==> config.mk <==
export PLATFORM = asap7
export DESIGN_NAME = muldiv_unit_flat
export DESIGN_NICKNAME = d
export VERILOG_FILES = /design/src/rtl/muldiv_unit_if.sv /design/src/rtl/muldiv_unit.sv /design/src/flat_wrapper.sv
export SDC_FILE = /design/constraint.sdc
export NUM_CORES = 1
export LEC_CHECK = 0
export BUFFER_PORTS_ARGS = -buffer_cell BUFx2_ASAP7_75t_R
export CORE_ASPECT_RATIO = 1.5
export CORE_MARGIN = 2
export CORE_UTILIZATION = 68
export CORNER = TC
export CTS_CLUSTER_DIAMETER = 10
export DETAILED_ROUTE_END_ITERATION = 10
export PLACE_DENSITY_LB_ADDON = 0.1
export SKIP_LAST_GASP = 1
export SLEW_MARGIN = 20
export SYNTH_ARGS = -nofsm -noshare
export SYNTH_HDL_FRONTEND = slang
export SYNTH_SLANG_ARGS = --single-unit
==> constraint.sdc <==
# times in ps, capacitances in fF
create_clock -name clk -period 1650 [get_ports clk]
set_input_delay 330 -clock clk [delete_from_list [all_inputs] [get_ports clk]]
set_output_delay 330 -clock clk [all_outputs]
set_load 5 [all_outputs]
==> src/rtl/muldiv_unit_if.sv <==
// muldiv_unit_if
// Request/response bundle between the core and the iterative RV32M unit.
//   Request  (core -> unit): start, funct3, op_a, op_b, rd_in
//   Response (unit -> core): busy, done, result, rd_out, wb_enable
// The core side uses the master modport and the unit uses the slave modport.
interface muldiv_unit_if #(
  parameter int WIDTH = 32
);
  logic             start;
  logic [2:0]       funct3;
  logic [WIDTH-1:0] op_a;
  logic [WIDTH-1:0] op_b;
  logic [4:0]       rd_in;
  logic             busy;
  logic             done;
  logic [WIDTH-1:0] result;
  logic [4:0]       rd_out;
  logic             wb_enable;

  modport master (
    output start, funct3, op_a, op_b, rd_in,
    input  busy, done, result, rd_out, wb_enable
  );

  modport slave (
    input  start, funct3, op_a, op_b, rd_in,
    output busy, done, result, rd_out, wb_enable
  );
endinterface

==> src/rtl/muldiv_unit.sv <==
// muldiv_unit
// Iterative RV32M multiply/divide unit placed after the register file.
// It uses one shift-add or restoring-divide step per cycle, for 32 steps.
// Divide-by-zero and signed overflow skip the iteration and finish at once.
// Ports:
//   clk    rising-edge clock
//   reset  asynchronous reset, active low
//   bus    muldiv_unit_if.slave
//          start/funct3/op_a/op_b/rd_in in
//          busy/done/result/rd_out/wb_enable out
// The algorithm assumes WIDTH = 32 because the iteration counter is 5 bits wide.
module muldiv_unit #(
  parameter int WIDTH = 32
) (
  input  logic           clk,
  input  logic           reset,
  muldiv_unit_if.slave   bus
);

  typedef enum logic [1:0] {IDLE, RUN, FIN} state_t;

  state_t           state;
  logic [2:0]       op_q;
  logic [4:0]       rd_q;
  logic             sign_a_q;
  logic             sign_b_q;
  logic [WIDTH-1:0] a_q;
  logic [WIDTH-1:0] b_q;
  logic [4:0]       cnt_q;
  logic [2*WIDTH-1:0] prod_q;
  logic [WIDTH-1:0] quo_q;
  logic [WIDTH-1:0] rem_q;

  // The MUL low word is the same for signed and unsigned operands,
  // so MUL is treated as unsigned.
  logic             in_sign_a;
  logic             in_sign_b;
  logic [WIDTH-1:0] in_mag_a;
  logic [WIDTH-1:0] in_mag_b;
  logic             in_div_zero;
  logic             in_div_ovf;

  assign in_sign_a = bus.op_a[WIDTH-1] &&
                     (bus.funct3 == 3'b001 || bus.funct3 == 3'b010 ||
                      bus.funct3 == 3'b100 || bus.funct3 == 3'b110);
  assign in_sign_b = bus.op_b[WIDTH-1] &&
                     (bus.funct3 == 3'b001 || bus.funct3 == 3'b100 ||
                      bus.funct3 == 3'b110);
  assign in_mag_a  = in_sign_a ? -bus.op_a : bus.op_a;
  assign in_mag_b  = in_sign_b ? -bus.op_b : bus.op_b;

  assign in_div_zero = bus.funct3[2] && (bus.op_b == '0);
  assign in_div_ovf  = bus.funct3[2] && !bus.funct3[0] &&
                       (bus.op_a == {1'b1, {(WIDTH-1){1'b0}}}) &&
                       (bus.op_b == '1);

  // The multiplier sits in the low half of prod_q and is consumed from bit 0.
  // Partial sums collect in the high half, and the whole register shifts right.
  logic [WIDTH:0] mul_sum;
  assign mul_sum = {1'b0, prod_q[2*WIDTH-1:WIDTH]} +
                   (prod_q[0] ? {1'b0, a_q} : {(WIDTH+1){1'b0}});

  // The dividend sits in quo_q and shifts out of its MSB into the partial remainder.
  // The quotient bits shift in at the bottom.
  logic [WIDTH:0] div_shift;
  logic [WIDTH:0] div_diff;
  assign div_shift = {rem_q, quo_q[WIDTH-1]};
  assign div_diff  = div_shift - {1'b0, b_q};

  logic [2*WIDTH-1:0] prod_fix;
  logic [WIDTH-1:0]   quo_fix;
  logic [WIDTH-1:0]   rem_fix;
  logic [WIDTH-1:0]   fin_result;

  assign prod_fix = (sign_a_q ^ sign_b_q) ? -prod_q : prod_q;
  assign quo_fix  = (sign_a_q ^ sign_b_q) ? -quo_q  : quo_q;
  assign rem_fix  = sign_a_q ? -rem_q : rem_q;

  always_comb begin
    fin_result = prod_fix[2*WIDTH-1:WIDTH];
    if (op_q[2])
      fin_result = op_q[1] ? rem_fix : quo_fix;
    else if (op_q[1:0] == 2'b00)
      fin_result = prod_fix[WIDTH-1:0];
  end

  // Control FSM and datapath. Every output is registered.
  // On the fast path the signs are cleared, so FIN passes the preloaded values through unchanged.
  always_ff @(posedge clk or negedge reset) begin
    if (!reset) begin
      state         <= IDLE;
      op_q          <= '0;
      rd_q          <= '0;
      sign_a_q      <= 1'b0;
      sign_b_q      <= 1'b0;
      a_q           <= '0;
      b_q           <= '0;
      cnt_q         <= '0;
      prod_q        <= '0;
      quo_q         <= '0;
      rem_q         <= '0;
      bus.busy      <= 1'b0;
      bus.done      <= 1'b0;
      bus.result    <= '0;
      bus.rd_out    <= '0;
      bus.wb_enable <= 1'b0;
    end else begin
      bus.done      <= 1'b0;
      bus.wb_enable <= 1'b0;
      case (state)
        IDLE: begin
          if (bus.start) begin
            op_q     <= bus.funct3;
            rd_q     <= bus.rd_in;
            cnt_q    <= '0;
            bus.busy <= 1'b1;
            if (in_div_zero || in_div_ovf) begin
              sign_a_q <= 1'b0;
              sign_b_q <= 1'b0;
              quo_q    <= in_div_zero ? {WIDTH{1'b1}} : {1'b1, {(WIDTH-1){1'b0}}};
              rem_q    <= in_div_zero ? bus.op_a : '0;
              state    <= FIN;
            end else begin
              sign_a_q <= in_sign_a;
              sign_b_q <= in_sign_b;
              a_q      <= in_mag_a;
              b_q      <= in_mag_b;
              prod_q   <= {{WIDTH{1'b0}}, in_mag_b};
              quo_q    <= in_mag_a;
              rem_q    <= '0;
              state    <= RUN;
            end
          end
        end
        RUN: begin
          if (op_q[2]) begin
            if (!div_diff[WIDTH]) begin
              rem_q <= div_diff[WIDTH-1:0];
              quo_q <= {quo_q[WIDTH-2:0], 1'b1};
            end else begin
              rem_q <= div_shift[WIDTH-1:0];
              quo_q <= {quo_q[WIDTH-2:0], 1'b0};
            end
          end else begin
            prod_q <= {mul_sum, prod_q[WIDTH-1:1]};
          end
          if (cnt_q == 5'd31)
            state <= FIN;
          else
            cnt_q <= cnt_q + 5'd1;
        end
        FIN: begin
          bus.result    <= fin_result;
          bus.rd_out    <= rd_q;
          bus.done      <= 1'b1;
          bus.wb_enable <= (rd_q != 5'd0);
          bus.busy      <= 1'b0;
          state         <= IDLE;
        end
        default: state <= IDLE;
      endcase
    end
  end

endmodule

==> src/flat_wrapper.sv <==
// flat-port wrapper written by rule: the top's interface ports become plain ports
module muldiv_unit_flat 
#(
  parameter int WIDTH = 32
)
  (clk, reset, bus_start, bus_funct3, bus_op_a, bus_op_b, bus_rd_in, bus_busy, bus_done, bus_result, bus_rd_out, bus_wb_enable);
  muldiv_unit_if #(.WIDTH(WIDTH)) bus_i ();
  input  logic clk;
  input  logic reset;
  input wire logic [$bits(bus_i.start)-1:0] bus_start;
  input wire logic [$bits(bus_i.funct3)-1:0] bus_funct3;
  input wire logic [$bits(bus_i.op_a)-1:0] bus_op_a;
  input wire logic [$bits(bus_i.op_b)-1:0] bus_op_b;
  input wire logic [$bits(bus_i.rd_in)-1:0] bus_rd_in;
  output wire logic [$bits(bus_i.busy)-1:0] bus_busy;
  output wire logic [$bits(bus_i.done)-1:0] bus_done;
  output wire logic [$bits(bus_i.result)-1:0] bus_result;
  output wire logic [$bits(bus_i.rd_out)-1:0] bus_rd_out;
  output wire logic [$bits(bus_i.wb_enable)-1:0] bus_wb_enable;
  assign bus_i.start = bus_start;
  assign bus_i.funct3 = bus_funct3;
  assign bus_i.op_a = bus_op_a;
  assign bus_i.op_b = bus_op_b;
  assign bus_i.rd_in = bus_rd_in;
  assign bus_busy = bus_i.busy;
  assign bus_done = bus_i.done;
  assign bus_result = bus_i.result;
  assign bus_rd_out = bus_i.rd_out;
  assign bus_wb_enable = bus_i.wb_enable;
  muldiv_unit #(.WIDTH(WIDTH)) u_core (.clk(clk), .reset(reset), .bus(bus_i));
endmodule
== Word level (Yosys, flattened, before mapping) ==
Index checks and enable logic that the tools add are counted.

* Add/subtract/negate cells: 8
* Equal/unequal tests: 15
* Multiplexer cells: 38
* Bitwise operators: 2
* Reductions and logical operators: 26

{| class="wikitable"
|+ Operator list
! operator !! number
|-
| $mux 32 || 16
|-
| $mux 64 || 4
|-
| $neg 32->32 || 4
|-
| $pmux 32 s2 || 2
|-
| $pmux 64 s2 || 1
|-
| $eq 32x32->1 const B || 2
|-
| $neg 64->64 || 1
|-
| $add 32x33->33 || 1
|-
| $sub 33x32->33 || 1
|-
| $logic_not 32->1 || 1
|-
| $mux 31 || 1
|-
| $mux 5 || 2
|-
| $pmux 5 s2 || 1
|-
| $reduce_and 3->1 || 3
|-
| $ne 2x2->1 const B || 4
|-
| $eq 3x3->1 const B || 2
|-
| $logic_and 1x1->1 || 6
|-
| $logic_or 1x1->1 || 6
|-
| $mux 1 || 6
|-
| $mux 2 || 3
|-
| $reduce_and 2->1 || 3
|-
| $add 5x1->5 const B || 1
|-
| $eq 5x5->1 const B || 1
|-
| $reduce_bool 5->1 || 1
|-
| other kinds (13) || 16
|}

* Bits in registers: 249
* Bits of input ports: 75
* Output and inout bits: 40
* Logic and storage cells: 105

== Depth between registers and ports, before layout ==
Gate-level depths: netlist of run 1.

* Depth in word-level cells: 9
* Depth in mapped cells: 18
* Gate-level depth less buffers: 12

== Worst setup path before layout of run 1 ==
OpenSTA, ideal clock, no wires.

* Path kind: input-to-reg
* Start: in bus_op_a[4]
* End: reg u_core.prod_q[48]
* Setup time: 28.6 ps
* Data arrival time: 718.5 ps
* Data required time: 1,621.4 ps
* Slack: 902.9 ps
* Cell stages on the path: 11
* Buffers on the path: 3
* Path through: OR5x1 OR4x1 OR4x1 OR4x1 OA22x2 AND3x1 OA21x2 BUFx6f BUFx6f BUFx6f OAI22x1

* Longest elaborated chain between the ends: 6

{| class="wikitable"
|+ RTL lines
! item !! RTL line !! RTL
|-
| start, declared || flat_wrapper.sv:12 || <nowiki>input wire logic [$bits(bus_i.op_a)-1:0] bus_op_a;</nowiki>
|-
| $eq 32x32->1 || muldiv_unit.sv:54 || <nowiki>(bus.op_a == {1'b1, {(WIDTH-1){1'b0}}}) &&</nowiki>
|-
| $logic_and 1x1->1 || muldiv_unit.sv:53 || <nowiki>assign in_div_ovf = bus.funct3[2] && !bus.funct3[0] &&</nowiki>
|-
| $logic_and 1x1->1 || muldiv_unit.sv:54 ||
|-
| $logic_or 1x1->1 || muldiv_unit.sv:117 || <nowiki>if (in_div_zero || in_div_ovf) begin</nowiki>
|-
| $ne 2x2->1 (no line) || - ||
|-
| $reduce_and 4->1 (no line) || - ||
|-
| end signal, assigned || muldiv_unit.sv:128 || <nowiki>prod_q <= {{WIDTH{1'b0}}, in_mag_b};</nowiki>
|-
| end signal, assigned || muldiv_unit.sv:145 || <nowiki>prod_q <= {mul_sum, prod_q[WIDTH-1:1]};</nowiki>
|-
| end, declared || muldiv_unit.sv:30 || <nowiki>logic [2*WIDTH-1:0] prod_q;</nowiki>
|}

No other way between the ends.
A chain may end at the register's enable or synchronous reset.

== Worst setup path in the final report of run 1 ==
* Start: in bus_op_a[3]
* End: reg u_core.a_q[12]

* Longest elaborated chain between the ends: 6
* Elaborated cells on any way between the ends: 8
* Classes of those cells: 1 x add/sub; 1 x eq/ne; 1 x mux; 1 x bitwise; 4 x reduce/logical

{| class="wikitable"
|+ RTL lines
! item !! RTL line !! RTL
|-
| parallel branches: the longest is 6 deep, another holds $neg 32->32 || - ||
|-
| end signal, assigned || muldiv_unit.sv:126 || <nowiki>a_q <= in_mag_a;</nowiki>
|-
| end, declared || muldiv_unit.sv:27 || <nowiki>logic [WIDTH-1:0] a_q;</nowiki>
|}

Several ways; the timed one is not identified.

==> results.txt, run 1 <==
Outcome: finished, final reports clean
Hold Crit Class: register to register
Unique masters post-synth: 39
H-Tree Depth: 1
Site row count: 101
Detailed Route WL: 9240 microns
Synthesized area per cell: 0.128 sq um
FFs w/ async S/R, synth: 100%
CTS Buf Count: 16
Clock power frac: 6.7%
Die area: 702 sq um
DR DRC count: 0
Post-CTS Setup Inserts: 0
Total GRT Usage: 15.1%
CP max-delay cell: AND2x2
Max-slew violation count: 0
Final setup TNS: 0 ps
Synth Cell Area: 342 sq um
Total net switching power: 0.937 mW
Ys Warns: 1
DRT iter0 DRCs: 738
WHS: 56.5 ps
Predominant post-synthesis flop cell: DFFASRHQNx1
Clk slew on worst S/H paths: 16 ps
Fill cells: 2,768
Vias in the first global route: 23.7k
Die span in x: 22.3 microns
Post-DP HPWL: 7210 microns
Vias per cell: 8.68
Worst-Margin Slew: 239 ps
CP Cell Sequence: BUFx2 -> OR5x1 -> OR4x1 -> OR4x1 -> OR4x1 -> OA22x2 -> AND2x2 -> BUFx3 -> NAND2x1 -> OA21x2
Share of the yosys chip area belonging to registers: 27.6%
First-pass GRT wire length: 13,600 microns
Worst slew margin: 25.2%
Gate count of the mapped netlist: 2,672
First-pass detailed-route iteration total: 6
MaxCap Viol Count: 0
Final-report hold violation count: 0
Flop pwr share: 22.4%
RSZ-0062 raised after global routing: no
Crit path top cell by count: OR4x1
Critical path fanouts, max: 51
Worst Setup End Kind: register
Leakage power: 258 nW
CP startpoint kind: primary input
VDD IR-drop max: 1.95 mV
PD cells: 5850 nW/um^2
Clock Path Buffers: 3
Final Setup Violations: 0
Initial Util: 68.7%
DR vias: 26.7k
CP Data Arrival Time: 940 ps
Worst-Skew Late Latency: 87 ps
Hold-fix buffers, CTS: 0
Number of synthesized register bits: 249
WL per Instance: 3.00 microns
Worst Skew: 8.23 ps
Clock sink count: 249
CTS tree: done
Crit-path max cell delay: 76 ps
Layout cell share with drive strength beyond 1: 37.8%
Area delta synth->final: 5.76%
Part of the cycle the worst path needs: 53.1%
Switching share of power: 44.3%
Area leader, netlist: DFFASRHQNx1
ANT nets after route: 0
Comb pwr share: 70.8%
Critical path class: primary input to register
Pint: 1.18 mW
IO Count: 115
Max Fclk: 1140 MHz
Largest net degree at the start of global routing: 155
# port buffers: 114
Total Nets Final: 2,946
Synth top area cells: DFFASRHQNx1 (28%), XNOR2x2 (12%), AO21x1 (7.2%)
Routability Congestion: 0.646
Area share of the largest cell type after synthesis: 27.6%
Min Tclk post-route: 877 ps
GRT overflow: 0
CTS resizes: 0
Core area: 498 sq um
Clock root buffer: BUFx8
Worst EP required: 1713 ps
N_diodes: 0
Die Y: 31.5 microns
==> power groups by stage <==
stage | combinational [mW] | clock [mW] | sequential, mW
6_report | 1.50 | 0.143 | 0.475
5_1_grt | 1.54 | 0.148 | 0.480
4_1_cts | 1.48 | 0.143 | 0.470
3_5_place_dp | 1.47 | 0 | 0.474
3_3_place_gp | 1.46 | 0 | 0.472
2_1_floorplan | 1.40 | 0 | 0.386
==> sequential cells by signal (all words and copies together) (netlist names) <==
name	flops
u_core.b_q	32
u_core.cnt_q	5
u_core.state	2
u_core.sign_a_q	1
u_core.quo_q	32
u_core.rem_q	32
u_core.a_q	32
u_core.prod_q	64
u_core.bus.result	32
u_core.bus.rd_out	5
u_core.bus.busy	1
u_core.sign_b_q	1
u_core.op_q	3
u_core.rd_q	5
u_core.bus.done	1
u_core.bus.wb_enable	1
==> path summary, 6_finish.rpt <==
kind                                              startpoint                                end  slack [ps]  cells past startpoint
max                                              bus_op_a[3]         u_core.a_q[12]$_DFFE_PN0P_         773                     10
min                        u_core.bus.result[13]$_DFFE_PN0P_  u_core.bus.result[13]$_DFFE_PN0P_          57                      1
max reg2reg                     u_core.prod_q[0]$_DFFE_PN0P_      u_core.prod_q[57]$_DFFE_PN0P_        1058                     13
min reg2reg                u_core.bus.result[13]$_DFFE_PN0P_  u_core.bus.result[13]$_DFFE_PN0P_          57                      1
max in group asynchronous                              reset        u_core.cnt_q[0]$_DFFE_PN0P_        1244                      3
min in group asynchronous                              reset      u_core.prod_q[46]$_DFFE_PN0P_         236                      1
==> cell usage in the layout (no fill, tap or decap), types with 3 or more instances in the layout <==
| cell | netlist | routed |
|---|---|---|
| AND2x2 | 177 | 177 |
| AND3x1 | 137 | 137 |
| AND4x1 | 67 | 67 |
| AND5x1 | 28 | 28 |
| AO21x1 | 281 | 281 |
| AO221x1 | 34 | 34 |
| AO22x1 | 12 | 12 |
| AO31x2 | 6 | 6 |
| AO32x1 | 21 | 21 |
| AOI211x1 | 9 | 9 |
| AOI21x1 | 83 | 83 |
| AOI22x1 | 10 | 10 |
| BUFx16f | 0 | 16 |
| BUFx2 | 197 | 113 |
| BUFx3 | 4 | 15 |
| BUFx6f | 4 | 3 |
| BUFx8 | 0 | 7 |
| DFFASRHQNx1 | 249 | 249 |
| INVx1 | 180 | 180 |
| INVx3 | 0 | 3 |
| MAJx2 | 35 | 35 |
| NAND2x1 | 122 | 122 |
| NAND3x1 | 9 | 9 |
| NOR2x1 | 85 | 85 |
| NOR3x1 | 8 | 8 |
| OA211x2 | 76 | 76 |
| OA21x2 | 233 | 233 |
| OA22x2 | 15 | 15 |
| OA31x2 | 7 | 7 |
| OAI21x1 | 45 | 45 |
| OAI22x1 | 22 | 22 |
| OR2x2 | 61 | 61 |
| OR3x1 | 101 | 101 |
| OR4x1 | 28 | 28 |
| OR5x1 | 7 | 7 |
| TIEHIx1 | 1 | 249 |
| XNOR2x2 | 263 | 263 |
| XOR2x2 | 49 | 49 |
==> per-layer routing <==
metal,GRT usage (%),routed length [microns]
M4,2.94,1150
M2,30.0,2600
M6,0,0
M7,0.244,17
M3,33.9,4880
M5,6.10,596
==> worst max-delay path, delay by kind of cell <==
kind | cells | cell delay [ps]
buf+inv | 2 | 89
simple gates | 6 | 366
compound gates | 2 | 92
==> cell type report <==
cell class / instances / area (sq um) / share of cell area, %
clock buffer: 22 / 5.92 / 1.64
clock inverter: 5 / 0.627 / 0.173
inverter: 180 / 7.87 / 2.18
multi-input combinational: 2037 / 225 / 62.1
sequential: 249 / 94.4 / 26.1
tap: 202 / 5.89 / 1.63
tie: 249 / 10.9 / 3.01
timing repair buffer: 136 / 11.7 / 3.24
==> cell usage after synthesis, types with 4 or more instances <==
| cell type | instances |
|---|---|
| DFFASRHQNx1 | 249 |
| OA31x2 | 7 |
| XOR2x2 | 49 |
| AOI211x1 | 9 |
| OA21x2 | 233 |
| NAND2x1 | 122 |
| OR4x1 | 28 |
| BUFx3 | 4 |
| OAI22x1 | 22 |
| AND5x1 | 28 |
| NOR3x1 | 8 |
| AO221x1 | 34 |
| AO21x1 | 281 |
| NOR2x1 | 85 |
| XNOR2x2 | 263 |
| AO31x2 | 6 |
| AOI21x1 | 83 |
| AND3x1 | 137 |
| MAJx2 | 35 |
| OA211x2 | 76 |
| OR5x1 | 7 |
| AO22x1 | 12 |
| OR3x1 | 101 |
| OR2x2 | 61 |
| NAND3x1 | 9 |
| OA22x2 | 15 |
| AND4x1 | 67 |
| AO32x1 | 21 |
| AND2x2 | 177 |
| INVx1 | 180 |
| BUFx2 | 197 |
| BUFx6f | 4 |
| OAI21x1 | 45 |
| AOI22x1 | 10 |
==> cells by family after synthesis <==
group / share of synthesized area [%]
AO/OA/AOI/OAI: 27.3
AND/OR/NAND/NOR: 22.3
buffers and inverters: 6.77
XOR/XNOR: 14.6
flip-flops: 27.6
adder cells (fa/ha/maj): 1.46
other: 0.0128
==> metrics by stage <==
| stage | worst slack (ps) | util, % | power [mW] | instances | area, sq um |
|---|---|---|---|---|---|
| 6_report | 773 | 72.7 | 2.12 | 3080 | 362 |
| 5_1_grt | 778 | 72.7 | 2.17 | 3080 | 362 |
| 4_1_cts | 804 | 72.4 | 2.09 | 3076 | 360 |
| 3_5_place_dp | 715 | 71.1 | 1.95 | 3049 | 354 |
| 3_3_place_gp | 724 | 71.1 | 1.93 | 3049 | 354 |
| 2_1_floorplan | 903 | - | 1.78 | 2920 | 353 |
No activity file was read; power rests on OpenSTA's default activity.
==> run 2: changes to the inputs <==
CORE_UTILIZATION = 57   (was 68)
clock period = 790 ps   (was 1650 ps; I/O delays follow)
==> run 2 against run 1 <==
Against the previous run:
- the run now ends with slew limit unresolved
- routed wire length rose by 5.2%
- first-iteration DRC count rose by 12%
- non-clock buffer count rose by 6
- global-route usage fell by 1.3 points
- register-to-register slack got worse by 860 ps
- clock skew rose by 1.8 ps
- die area rose by 16%
- critical path depth rose by 1
- via count rose by 0.61%
- highest routed layer is now M5
==> results.txt, run 2 (synthesis results as in run 1) <==
Total Nets Final: 2,953
Most common cell after layout, fill and taps aside: AO21x1
N_diodes: 0
Worst slew margin: -55.6%
Final setup TNS: 0 ps
Max Fclk: 1560 MHz
Total GRT Usage: 13.8%
Routability Congestion: 0.628
Clock sink count: 249
CTS resizes: 0
Vias in the first global route: 23.8k
DRT iter0 DRCs: 830
WL M2: 3000 microns
CTS Buf Count: 17
Core area: 592 sq um
Worst Skew: 9.99 ps
Vias per cell: 8.66
Site row count: 110
First-pass GRT wire length: 14,200 microns
First-pass detailed-route iteration total: 4
Leakage power: 259 nW
Final-report hold violation count: 0
Post-CTS Setup Inserts: 0
# port buffers: 114
Clock root buffer: BUFx8
Placed Cells: 3,076
Layout cell share with drive strength beyond 1: 38.0%
Critical path class: primary input to register
CTS tree: done
Critical path fanouts, max: 41
Worst-Margin Slew: 498 ps
Die Y: 34.0 microns
Commonest cells after routing, fill and taps aside: AO21x1 (281), XNOR2x2 (263), DFFASRHQNx1 (249), TIEHIx1 (249), OA21x2 (233)
Clock Path Buffers: 3
Hold Crit Class: register to register
DR DRC count: 0
PD cells: 12,200 nW/um^2
Fill cells: 3,297
DR WL M4: 969 microns
Worst-Skew Late Latency: 92 ps
Worst Setup Slack, final: 147 ps
H-Tree Depth: 1
CP startpoint kind: primary input
Min Tclk post-route: 643 ps
Failing checks: slew limit
DP Worst Slack: 75.2 ps
GRT overflow: 0
CP Data Arrival Time: 710 ps
Final core occ: 61.4%
Hold Path Depth: 1
Worst Setup End Kind: register
R2R depth: 12
Filler-free cell count of the finished design: 3,107
Area delta synth->final: 6.12%
MaxCap Viol Count: 0
Detailed Route WL: 9720 microns
Outcome: finished, violations left
Worst EP required: 858 ps
Hold-fix buffers, CTS: 0
Die span in x: 24.0 microns
Final Power: 4.45 mW
Die area: 816 sq um
Part of the cycle the worst path needs: 81.3%
DR vias: 26.9k
Max-slew violation count: 93
WL per Instance: 3.13 microns
ANT nets after route: 0
Largest net degree at the start of global routing: 142
VDD IR-drop max: 4.08 mV
RSZ-0062 raised after global routing: no
Post-route cell area: 363 sq um
Initial Util: 57.8%
Clk slew on worst S/H paths: 17 ps
Post-DP HPWL: 7620 microns
WHS: 57.3 ps
Top reg by flops: u_core.prod_q
Max reg flops: 64
IO Count: 115
Final Setup Violations: 0
M3 WL: 5200 microns
Post-DP Area: 356 sq um
==> run 2: cell count changes in the layout (fill, tap and decap cells not counted), moves of 2 or more <==
cell and delta:
BUFx3 +3, BUFx2 +2, BUFx6f +5, BUFx16f -2, BUFx10 +2, INVx6 +2, BUFx8 -2
==> run 2: path summary, 6_finish.rpt <==
| path | slack, ps | start | to |
|---|---|---|---|
| worst min register to register | 57 | u_core.bus.result[25]$_DFFE_PN0P_ | u_core.bus.result[25]$_DFFE_PN0P_ |
| worst min-delay path | 57 | u_core.bus.result[25]$_DFFE_PN0P_ | u_core.bus.result[25]$_DFFE_PN0P_ |
| worst max-delay path | 147 | bus_op_a[0] | u_core.prod_q[58]$_DFFE_PN0P_ |
| min in group asynchronous | 66 | reset | u_core.prod_q[44]$_DFFE_PN0P_ |
| worst max register to register | 193 | u_core.b_q[0]$_DFFE_PN0P_ | u_core.rem_q[30]$_DFFE_PN0P_ |
| max in group asynchronous | 499 | reset | u_core.prod_q[37]$_DFFE_PN0P_ |
==> run 2: power by group <==
group / internal, mW / total [mW] / switching [mW]
combinational: 1.65 / 3.13 / 1.48
clock: 0.164 / 0.316 / 0.152
sequential: 0.646 / 0.998 / 0.351
total: 2.46 / 4.45 / 1.98
==> run 2: area by class of cell <==
class	instances	area [sq um]	share of cell area, %
clock buffer	23	5.95	1.64
clock inverter	7	1.22	0.337
inverter	180	7.87	2.17
multi-input combinational	2037	225	61.8
sequential	249	94.4	26.0
tap	220	6.42	1.77
tie	249	10.9	3.00
timing repair buffer	142	11.8	3.25
==> run 2: critical path, stage by stage <==
cell and delay (ps):
BUFx2 24, OR5x1 55, OR4x1 58, OR4x1 67, OR4x1 67, OA22x2 52
AND3x1 30, OA21x2 78, BUFx6f 53, OAI22x1 17, OR2x2 27
==> run 2: per-layer routing <==
metal | global-route usage (%) | part of all wire (%) | up-vias
M7 | 0 | 0 | -
M6 | 0 | 0 | 0
M5 | 4.98 | 5.7 | 0
M4 | 2.54 | 10 | 229
M3 | 31.2 | 53 | 1934
M2 | 27.7 | 31 | 15200
M1 | - | - | 9513
==> run 3: changes to the inputs <==
clock period = 585 ps   (was 790 ps; I/O delays follow)
==> run 3 against run 2 <==
Against the previous run:
- the run now ends clean
- hold slack got worse by 28 ps
- sequential power increased by 32%
- via count increased by 0.56%
- clock skew decreased by 0.20 ps
- critical path depth increased by 1
- non-clock buffer count increased by 32
- final cell count increased by 1.0%
- critical path type is now register to register
- critical endpoint is now u_core.prod_q[57]$_DFFE_PN0P_
- largest cell class unchanged
==> results.txt, run 3 (synthesis results as in run 1) <==
Site row count: 110
Reg2Reg Capture Point: u_core.prod_q[57]$_DFFE_PN0P_
Outcome: finished, final reports clean
Final-report hold violation count: 0
Hold-fix buffers, CTS: 0
Routability Congestion: 0.625
MaxCap Viol Count: 0
Crit path top cell by count: OAI22x1
Clock sink count: 249
Hold Crit Class: primary input to async pin
Initial Util: 57.8%
Worst-Skew Late Latency: 89 ps
Layout cell share with drive strength beyond 1: 38.7%
Min Tclk post-route: 529 ps
Vias in the first global route: 23.8k
CP max-delay cell: DFFASRHQNx1
GRT overflow: 0
Worst Skew: 9.80 ps
Post-DP HPWL: 7800 microns
Commonest cells after routing, fill and taps aside: AO21x1 (281), XNOR2x2 (263), DFFASRHQNx1 (249), TIEHIx1 (249), OA21x2 (233)
WL per Instance: 3.14 microns
Crit-path max cell delay: 105 ps
Flop pwr share: 21.8%
VDD IR-drop max: 5.40 mV
Top reg by flops: u_core.prod_q
Largest net degree at the start of global routing: 98
Clk slew on worst S/H paths: 18 ps
Critical path class: register to register
DR vias: 27.0k
Clock power frac: 7.0%
Max-slew violation count: 0
Worst EP required: 643 ps
CTS Buf Count: 17
Part of the cycle the worst path needs: 90.5%
R2R depth: 12
Fill cells: 3,357
Pint: 3.34 mW
CP Cell Sequence: NOR3x1 -> FAx1 -> OR2x2 -> MAJx2 -> OAI22x1 -> AOI22x1 -> OR5x1 -> OA211x2 -> OA31x2 -> OAI22x1 -> XNOR2x2 -> OAI22x1
Worst slew margin: 30.4%
Most common cell after layout, fill and taps aside: AO21x1
Total GRT Usage: 13.9%
Comb pwr share: 71.2%
Core area: 592 sq um
# port buffers: 114
Detailed Route WL: 9850 microns
Switching share of power: 44.6%
CP Data Arrival Time: 587 ps
Die Y: 34.0 microns
DRT iter0 DRCs: 772
Area delta synth->final: 7.15%
Worst Setup Slack, final: 55.7 ps
Worst Setup End Kind: register
DR DRC count: 0
First-pass detailed-route iteration total: 7
CP startpoint kind: register
Max reg flops: 64
Clock root buffer: BUFx8
Die span in x: 24.0 microns
Die area: 816 sq um
Worst R2R Start: u_core.prod_q[0]$_DFFE_PN0P_
Clock Path Buffers: 3
Total net switching power: 2.69 mW
First-pass GRT wire length: 14,300 microns
Max Fclk: 1890 MHz
IO Count: 115
CTS tree: done
Post-CTS Setup Inserts: 0
CTS resizes: 0
RSZ-0062 raised after global routing: no
Final Setup Violations: 0
Critical path fanouts, max: 9
Vias per cell: 8.62
Worst-Margin Slew: 223 ps
R2r setup slk: 56 ps
PD cells: 16,400 nW/um^2
Leakage power: 265 nW
N_diodes: 0
Final setup TNS: 0 ps
ANT nets after route: 0
Total Nets Final: 2,985
DP Worst Slack: 3.48 ps
H-Tree Depth: 1
-- run 3: changes by cell type in the layout (fill, tap and decap cells not counted), sizes merged --
cell	previous run	this run
BUF	165	196
CKINVDC	2	4
INV	185	183
-- run 3: critical path: cells and delay by family (launching register included) --
family,cells,cell delay [ps]
adder cells (fa/ha/maj),2,70
AO/OA/AOI/OAI,6,153
flip-flops,1,105
AND/OR/NAND/NOR,3,124
XOR/XNOR,1,40
-- run 3: how the worst max path moves through the flow --
| stage | startpoint | cells after the start | slack, ps | endpoint |
|---|---|---|---|---|
| 2_1_floorplan | u_core.prod_q[0]$_DFFE_PN0P_ | 18 | 2 | u_core.prod_q[57]$_DFFE_PN0P_ |
| 3_3_place_gp | bus_op_a[3] | 11 | 8 | u_core.prod_q[29]$_DFFE_PN0P_ |
| 3_5_place_dp | bus_op_a[3] | 11 | 3 | u_core.prod_q[29]$_DFFE_PN0P_ |
| 4_1_cts | u_core.prod_q[0]$_DFFE_PN0P_ | 12 | 61 | u_core.prod_q[57]$_DFFE_PN0P_ |
| 5_1_grt | u_core.prod_q[0]$_DFFE_PN0P_ | 12 | 47 | u_core.prod_q[57]$_DFFE_PN0P_ |
| 6_report | u_core.prod_q[0]$_DFFE_PN0P_ | 12 | 56 | u_core.prod_q[57]$_DFFE_PN0P_ |
-- run 3: area by class of cell --
type / instances / area (sq um) / area share (%)
multi-input combinational: 2037 / 225 / 61.2
sequential: 249 / 94.4 / 25.7
timing repair buffer: 174 / 15.2 / 4.14
tie: 249 / 10.9 / 2.97
inverter: 180 / 7.87 / 2.15
tap: 220 / 6.42 / 1.75
clock buffer: 22 / 5.61 / 1.53
clock inverter: 7 / 1.72 / 0.469
-- run 3: metal layers --
layer | track usage, % | vias up | wire length, microns
M1 | - | 9576 | -
M2 | 28.1 | 15200 | 3030
M3 | 32.1 | 1999 | 5330
M4 | 2.37 | 225 | 1000
M5 | 4.34 | 0 | 487
M6 | 0 | 0 | 0
M7 | 0 | - | 0
-- run 3: metrics by stage --
stage / utilization (%) / power [mW] / hold WS [ps] / cell area (sq um) / instances
2_1_floorplan: - / 5.03 / 54.8 / 353 / 2920
3_3_place_gp: 60.6 / 5.51 / 56.8 / 359 / 3106
3_5_place_dp: 60.6 / 5.55 / 57.1 / 359 / 3106
4_1_cts: 61.8 / 5.97 / 30.7 / 366 / 3135
5_1_grt: 62.0 / 6.19 / 29.3 / 367 / 3138
6_report: 62.0 / 6.03 / 29.3 / 367 / 3138
-- run 3: power groups by stage --
stage / Clock (mW) / Combinational (mW) / Sequential [mW]
3_5_place_dp: 0 / 4.23 / 1.32
6_report: 0.421 / 4.29 / 1.32
5_1_grt: 0.435 / 4.42 / 1.33
3_3_place_gp: 0 / 4.19 / 1.31
2_1_floorplan: 0 / 3.94 / 1.09
4_1_cts: 0.419 / 4.24 / 1.31
